[src/rtl/rvfi_imem_pkg.sv]
// Shared types and constants for the formal-harness instruction memory responder.
package rvfi_imem_pkg;

    // One 16-bit instruction halfword
    typedef logic [15:0] imem_half_t;

    // Payload held in each response queue entry
    typedef struct packed {
        logic [31:0] data;
        logic        err;
    } imem_rsp_t;

    // Byte distance between the two halfword lanes of a fetched word
    localparam int IMEM_HALF_BYTES = 2;

    // Pick the checker's halfword on an address hit, otherwise the free fill halfword
    function automatic imem_half_t lane_pick(input logic hit, input imem_half_t match,
                                             input imem_half_t fill);
        return hit ? match : fill;
    endfunction

endpackage

[src/rtl/rvfi_imem_rspq.sv]
// In-order response queue. Each entry carries an age counter that saturates at
// LATENCY; the head may only leave once it has aged that far.
module rvfi_imem_rspq
    import rvfi_imem_pkg::*;
#(
    parameter int DEPTH   = 4,
    parameter int LATENCY = 1
) (
    input  logic      clock,
    input  logic      reset,
    input  logic      push,
    input  imem_rsp_t push_rsp,
    input  logic      pop,
    output logic      full,
    output logic      empty,
    output logic      head_ready,
    output imem_rsp_t head_rsp
);

    localparam int          AW      = $clog2(DEPTH);
    localparam logic [2:0]  AGE_MAX = 3'(LATENCY);

    // Index bits plus one wrap bit so full and empty are told apart by compare
    logic [AW:0]     wr_ptr;
    logic [AW:0]     rd_ptr;
    logic [AW-1:0]   wr_idx;
    logic [AW-1:0]   rd_idx;
    imem_rsp_t       mem [DEPTH];
    logic [2:0]      age [DEPTH];
    logic            do_push;
    logic            do_pop;

    assign wr_idx  = wr_ptr[AW-1:0];
    assign rd_idx  = rd_ptr[AW-1:0];
    assign empty   = (wr_ptr == rd_ptr);
    assign full    = (wr_ptr[AW] != rd_ptr[AW]) && (wr_idx == rd_idx);
    // Guard locally so a misbehaving caller cannot corrupt the pointers
    assign do_push = push && !full;
    assign do_pop  = pop && head_ready;

    assign head_ready = !empty && (age[rd_idx] == AGE_MAX);
    // Empty queue presents zeros rather than stale payload
    assign head_rsp   = empty ? '0 : mem[rd_idx];

    // Read/write pointer advance; reset discards every entry in flight
    always_ff @(posedge clock) begin
        if (reset) begin
            wr_ptr <= '0;
            rd_ptr <= '0;
        end else begin
            if (do_push) wr_ptr <= wr_ptr + 1'b1;
            if (do_pop)  rd_ptr <= rd_ptr + 1'b1;
        end
    end

    // Payload storage; contents of free slots are never observed
    always_ff @(posedge clock) begin
        if (do_push) mem[wr_idx] <= push_rsp;
    end

    // Per-slot aging: the push cycle itself counts as the first cycle of age,
    // so a request accepted in cycle t is ready in cycle t+LATENCY
    always_ff @(posedge clock) begin
        for (int i = 0; i < DEPTH; i++) begin
            if (reset) begin
                age[i] <= '0;
            end else if (do_push && (wr_idx == AW'(i))) begin
                age[i] <= 3'd1;
            end else if (age[i] != AGE_MAX) begin
                age[i] <= age[i] + 3'd1;
            end
        end
    end

endmodule

[src/rtl/rvfi_imem_responder.sv]
// Fetch responder for the formal harness: halfwords at imem_addr return
// imem_data, all others return free fill data, through a latency/backpressure queue.
module rvfi_imem_responder
    import rvfi_imem_pkg::*;
#(
    parameter int XLEN    = 32,
    parameter int DEPTH   = 4,
    parameter int LATENCY = 1
) (
    input  logic            clock,
    input  logic            reset,
    input  logic [XLEN-1:0] imem_addr,
    input  logic [15:0]     imem_data,
    input  logic [31:0]     fill_data,
    input  logic            req_valid,
    output logic            req_ready,
    input  logic [XLEN-1:0] req_addr,
    output logic            rsp_valid,
    input  logic            rsp_ready,
    output logic [31:0]     rsp_data,
    output logic            rsp_err
);

    logic [XLEN-1:0] lane1_addr;
    logic            hit0;
    logic            hit1;
    logic            misaligned;
    imem_rsp_t       push_rsp;
    imem_rsp_t       head_rsp;
    logic            q_full;
    logic            q_empty;
    logic            q_head_ready;
    logic            push;
    logic            pop;

    // Upper lane address wraps modulo 2^XLEN
    assign lane1_addr = req_addr + XLEN'(IMEM_HALF_BYTES);
    assign hit0       = (req_addr == imem_addr);
    assign hit1       = (lane1_addr == imem_addr);
    assign misaligned = req_addr[0];

    // Build the response payload at acceptance; misaligned fetches pass fill through
    always_comb begin
        push_rsp = '0;
        if (misaligned) begin
            push_rsp.data = fill_data;
            push_rsp.err  = 1'b1;
        end else begin
            push_rsp.data[15:0]  = lane_pick(hit0, imem_data, fill_data[15:0]);
            push_rsp.data[31:16] = lane_pick(hit1, imem_data, fill_data[31:16]);
            push_rsp.err         = 1'b0;
        end
    end

    // No pass-through when full: a pop frees a slot only for the next cycle
    assign req_ready = !q_full && !reset;
    assign push      = req_valid && req_ready;
    assign rsp_valid = q_head_ready && !reset;
    assign pop       = rsp_valid && rsp_ready;
    assign rsp_data  = reset ? 32'd0 : head_rsp.data;
    assign rsp_err   = reset ? 1'b0  : head_rsp.err;

    rvfi_imem_rspq #(
        .DEPTH   (DEPTH),
        .LATENCY (LATENCY)
    ) u_rspq (
        .clock      (clock),
        .reset      (reset),
        .push       (push),
        .push_rsp   (push_rsp),
        .pop        (pop),
        .full       (q_full),
        .empty      (q_empty),
        .head_ready (q_head_ready),
        .head_rsp   (head_rsp)
    );

    // q_empty is folded into head_ready/head_rsp inside the queue
    logic unused_ok;
    assign unused_ok = q_empty;

endmodule

[config.mk]
export PLATFORM = ihp-sg13g2
export DESIGN_NAME = rvfi_imem_responder
export DESIGN_NICKNAME = d
export VERILOG_FILES = /design/src/rtl/rvfi_imem_pkg.sv /design/src/rtl/rvfi_imem_rspq.sv /design/src/rtl/rvfi_imem_responder.sv
export SDC_FILE = /design/constraint.sdc
export NUM_CORES = 1
export LEC_CHECK = 0
export BUFFER_PORTS_ARGS = -buffer_cell sg13g2_buf_2
export CAP_MARGIN = 30
export CORE_MARGIN = 24
export CORE_UTILIZATION = 50
export DETAILED_ROUTE_END_ITERATION = 6
export PLACE_DENSITY = 0.74
export SETUP_SLACK_MARGIN = 0.4
export SLEW_MARGIN = 20
export SYNTH_ARGS = -nofsm -noshare
export SYNTH_HDL_FRONTEND = slang
export SYNTH_SLANG_ARGS = --single-unit
export TNS_END_PERCENT = 50
[constraint.sdc]
create_clock -name clock -period 1.91 [get_ports clock]
set_clock_uncertainty 0.2 [all_clocks]
set_input_delay 0.2865 -clock clock [delete_from_list [all_inputs] [get_ports clock]]
set_output_delay 0.2865 -clock clock [all_outputs]
set_load 0.02 [all_outputs]
==> results by group <==
Final layout
  – Fillcell total: 1340
  – Commonest non-fill, non-tap cell in the layout: buf_2
  – Commonest non-fill, non-tap cells in the layout: buf_2, tiehi, dfrbpq_1
  – Layout area overhead: 43.6%
  – Diode count: 0
  – Nets: 1566
  – Register Area: 7460 sq um
  – Share of cells above drive strength 1: 0.265
  – Area of the multi-input gates: 7970 sq um

Min path
  – Tightest Hold Check Type: input port to flop

STA
  – Slew headroom: 0.888
  – RSZ-0062 raised after global routing: yes
  – Final Critical Period: 2000 ps
  – Slew @ Worst Pin: 281 ps
  – Max-fanout violation count: 1
  – Fin crit share: 1.05
  – Pins over their slew limit: 0
  – Final WS setup: -89.1 ps
  – Fmax: 0.500 GHz
  – Setup violators final: 60
  – Endpoints failing hold: 0

Clock tree
  – Clk Latency, worst-skew pair: 370 ps
  – CTS root buf: buf_8
  – Clock Path Buffers: 3
  – CTS tree: built
  – Clock transition at path regs: 30 ps
  – H-tree depth: 5
  – CTS sink cnt: 152
  – CTS Buf Count: 49

Floorplanning
  – Die area: 52700 sq um
  – N_taps: 0
  – FP Rows: 47
  – Die W: 229 um
  – Core area: 32200 sq um
  – Initial Utilization: 0.511
  – Die outline height: 229 um
  – I/O Pins: 151

Power
  – Sequential share of power: 0.509
  – Sw Share: 0.186
  – Total power: 0.0100 W
  – Peak VDD IR: 0.00966 V
  – Cell internal pwr: 0.00815 W
  – Comb power frac: 0.129
  – Psw: 0.00186 W
  – Leak pwr: 767 nW
  – PwrDens: 423 nW/um^2
  – Clk pwr share: 0.362

Logic synthesis
  – Post-Syn Instances: 935
  – Xor and xnor area share after synthesis: 0.0397
  – Sequential area share after synthesis: 0.452
  – YS warnings: 1
  – Largest family of logic cells by synthesized area: multiplexers
  – Synth area leaders: dfrbpq_1, mux2_1, mux4_1
  – Cell taking the most area after synthesis: dfrbpq_1
  – Compound-Gate Fraction of Synth Area: 0.122
  – Mux contribution to synthesized area: 0.161
  – Avg Inst Size Synth: 17.6 sq um
  – Synth Register Bits: 152
  – Distinct cells, synth: 35
  – Yosys top cell area share: 0.452
  – Simple-gate area share of the yosys netlist: 0.148
  – Synth Cell Area: 16500 sq um

Status
  – Outcome: finished with violations
  – Violated checks: fanout limit, setup timing

Global routing
  – Vias in the first global route: 8780
  – All-Layer GR Usage: 0.0989
  – Largest net degree at the start of global routing: 17
  – Antenna violations before repair: 0
  – Global-route wire length before repair: 59.7 mm
  – GRT overflow: 0

Detailed routing
  – Post-route ant nets: 0
  – Vias per cell: 5.83
  – Post-route DRC: 0
  – Average wire per standard cell: 27.5 um
  – DRT Wirelength: 40.1 mm
  – Via Count: 8492
  – Initial DRC count: 444
  – First-pass DRT Iterations: 5

Run
  – Maxcap violations: 0

Placed design
  – GP Congestion: 0.531
  – Dpl ws: -464 ps
  – I/O Buffers: 150
  – Detail Placement HPWL: 29.6 mm

Worst setup path
  – Worst Path Arrival: 2030 ps
  – CP max FO: 8
  – Startpoint Class: input port
  – Critical Path Sink Type: flop
  – Required @ worst endpoint: 1940 ps
  – CP Class: input port to flop
==> Yosys cell counts (all sizes together) <==
| master | instances |
|---|---|
| nand2b | 8 |
| buf | 74 |
| nor2 | 28 |
| nand2 | 38 |
| and2 | 39 |
| or2 | 3 |
| nor3 | 45 |
| mux2 | 75 |
| xor2 | 19 |
| and4 | 4 |
| a21oi | 71 |
| nand3b | 8 |
| a21o | 19 |
| nor4 | 9 |
| xnor2 | 26 |
| or3 | 4 |
| a22oi | 73 |
| nand3 | 25 |
| or4 | 7 |
| o21ai | 30 |
| dfrbpq | 152 |
| tiehi | 1 |
| and3 | 6 |
| nor2b | 18 |
| inv | 106 |
| mux4 | 34 |
| nand4 | 11 |
| a221oi | 2 |
==> cells by family (layout without fill, tap and decap cells) <==
group                     after synthesis  after routing
and+or+nand+nor                       253            253
other                                   1            152
AOI/OAI and AO/OA                     195            195
xor gates and xnor gates               45             45
muxes                                 109            109
buffers and inverters                 180            550
DFF                                   152            152
==> worst max-delay path, stage by stage <==
cell and delay (ps):
buf_16 50, nand4_1 160, buf_2 150, buf_1 80
buf_2 80, xor2_1 90, a221oi_1 90, a21o_1 130
or4_1 220, nor4_2 190, buf_8 140, buf_8 90
buf_8 80, a21oi_1 60, a22oi_1 110
==> per-stage QoR <==
stage | hold WS [ps] | area, sq um | setup TNS, ps | std cells | util
6_report | 52.5 | 23700 | -2760 | 1456 | 0.734
3_3_place_gp | 84.5 | 20000 | -32670 | 1343 | 0.621
5_1_grt | 30.3 | 23700 | -5610 | 1456 | 0.734
3_5_place_dp | 90.8 | 20000 | -36020 | 1343 | 0.621
4_1_cts | 2.99 | 23000 | -6.71 | 1441 | 0.713
2_1_floorplan | 74.0 | 17800 | -4160 | 1086 | -
==> worst paths after layout <==
kind / from / to / slack [ps] / cells past startpoint
hold / removal: reset / flop / 50 / 3
hold reg to reg: u_rspq.mem[2][31] / u_rspq.mem[2][31] / 100 / 2
setup / recovery: req_addr[4] / u_rspq.mem[1][27] / -90 / 15
setup reg to reg: u_rspq.rd_ptr[0] / u_rspq.mem[1][27] / 80 / 9
==> per-layer routing <==
metal,up-vias,part of all wire,wire [um],global-route usage
Metal2,3906,0.54,21800,0.254
Metal1,4333,-,-,-
Metal4,2,0.041,1640,0.00336
Metal3,251,0.42,16700,0.150
Metal5,-,0.00047,19,0
==> what timing repair did <==
item	CTS	global route
endpoints found under the hold margin	56	0
gates resized for setup	109	67
setup buffers	24	15
endpoints found under the setup margin	173	178
pin swaps	28	64
hold buffers	17	0
==> power by group through the flow <==
stage | combinational (W) | sequential [W] | clock [W]
2_1_floorplan | 0.000743 | 0.00505 | 0
3_3_place_gp | 0.00105 | 0.00510 | 0
3_5_place_dp | 0.00107 | 0.00512 | 0
4_1_cts | 0.00124 | 0.00510 | 0.00364
5_1_grt | 0.00140 | 0.00514 | 0.00380
6_report | 0.00129 | 0.00510 | 0.00363
==> state kept, by name (all words and copies together), names as in the netlist, named ones only <==
name / cells
u_rspq.mem: 132
u_rspq.rd_ptr: 3
u_rspq.age: 12
u_rspq.wr_ptr: 3
==> layout make-up <==
type,count,area share
clock inverters,8,0.00184
clock buffers,49,0.0636
tie cells,152,0.0466
flip-flops and latches,152,0.315
repair buffers,387,0.211
multi-input cells,602,0.337
inverters,106,0.0245
No activity file was read; power rests on OpenSTA's default activity.
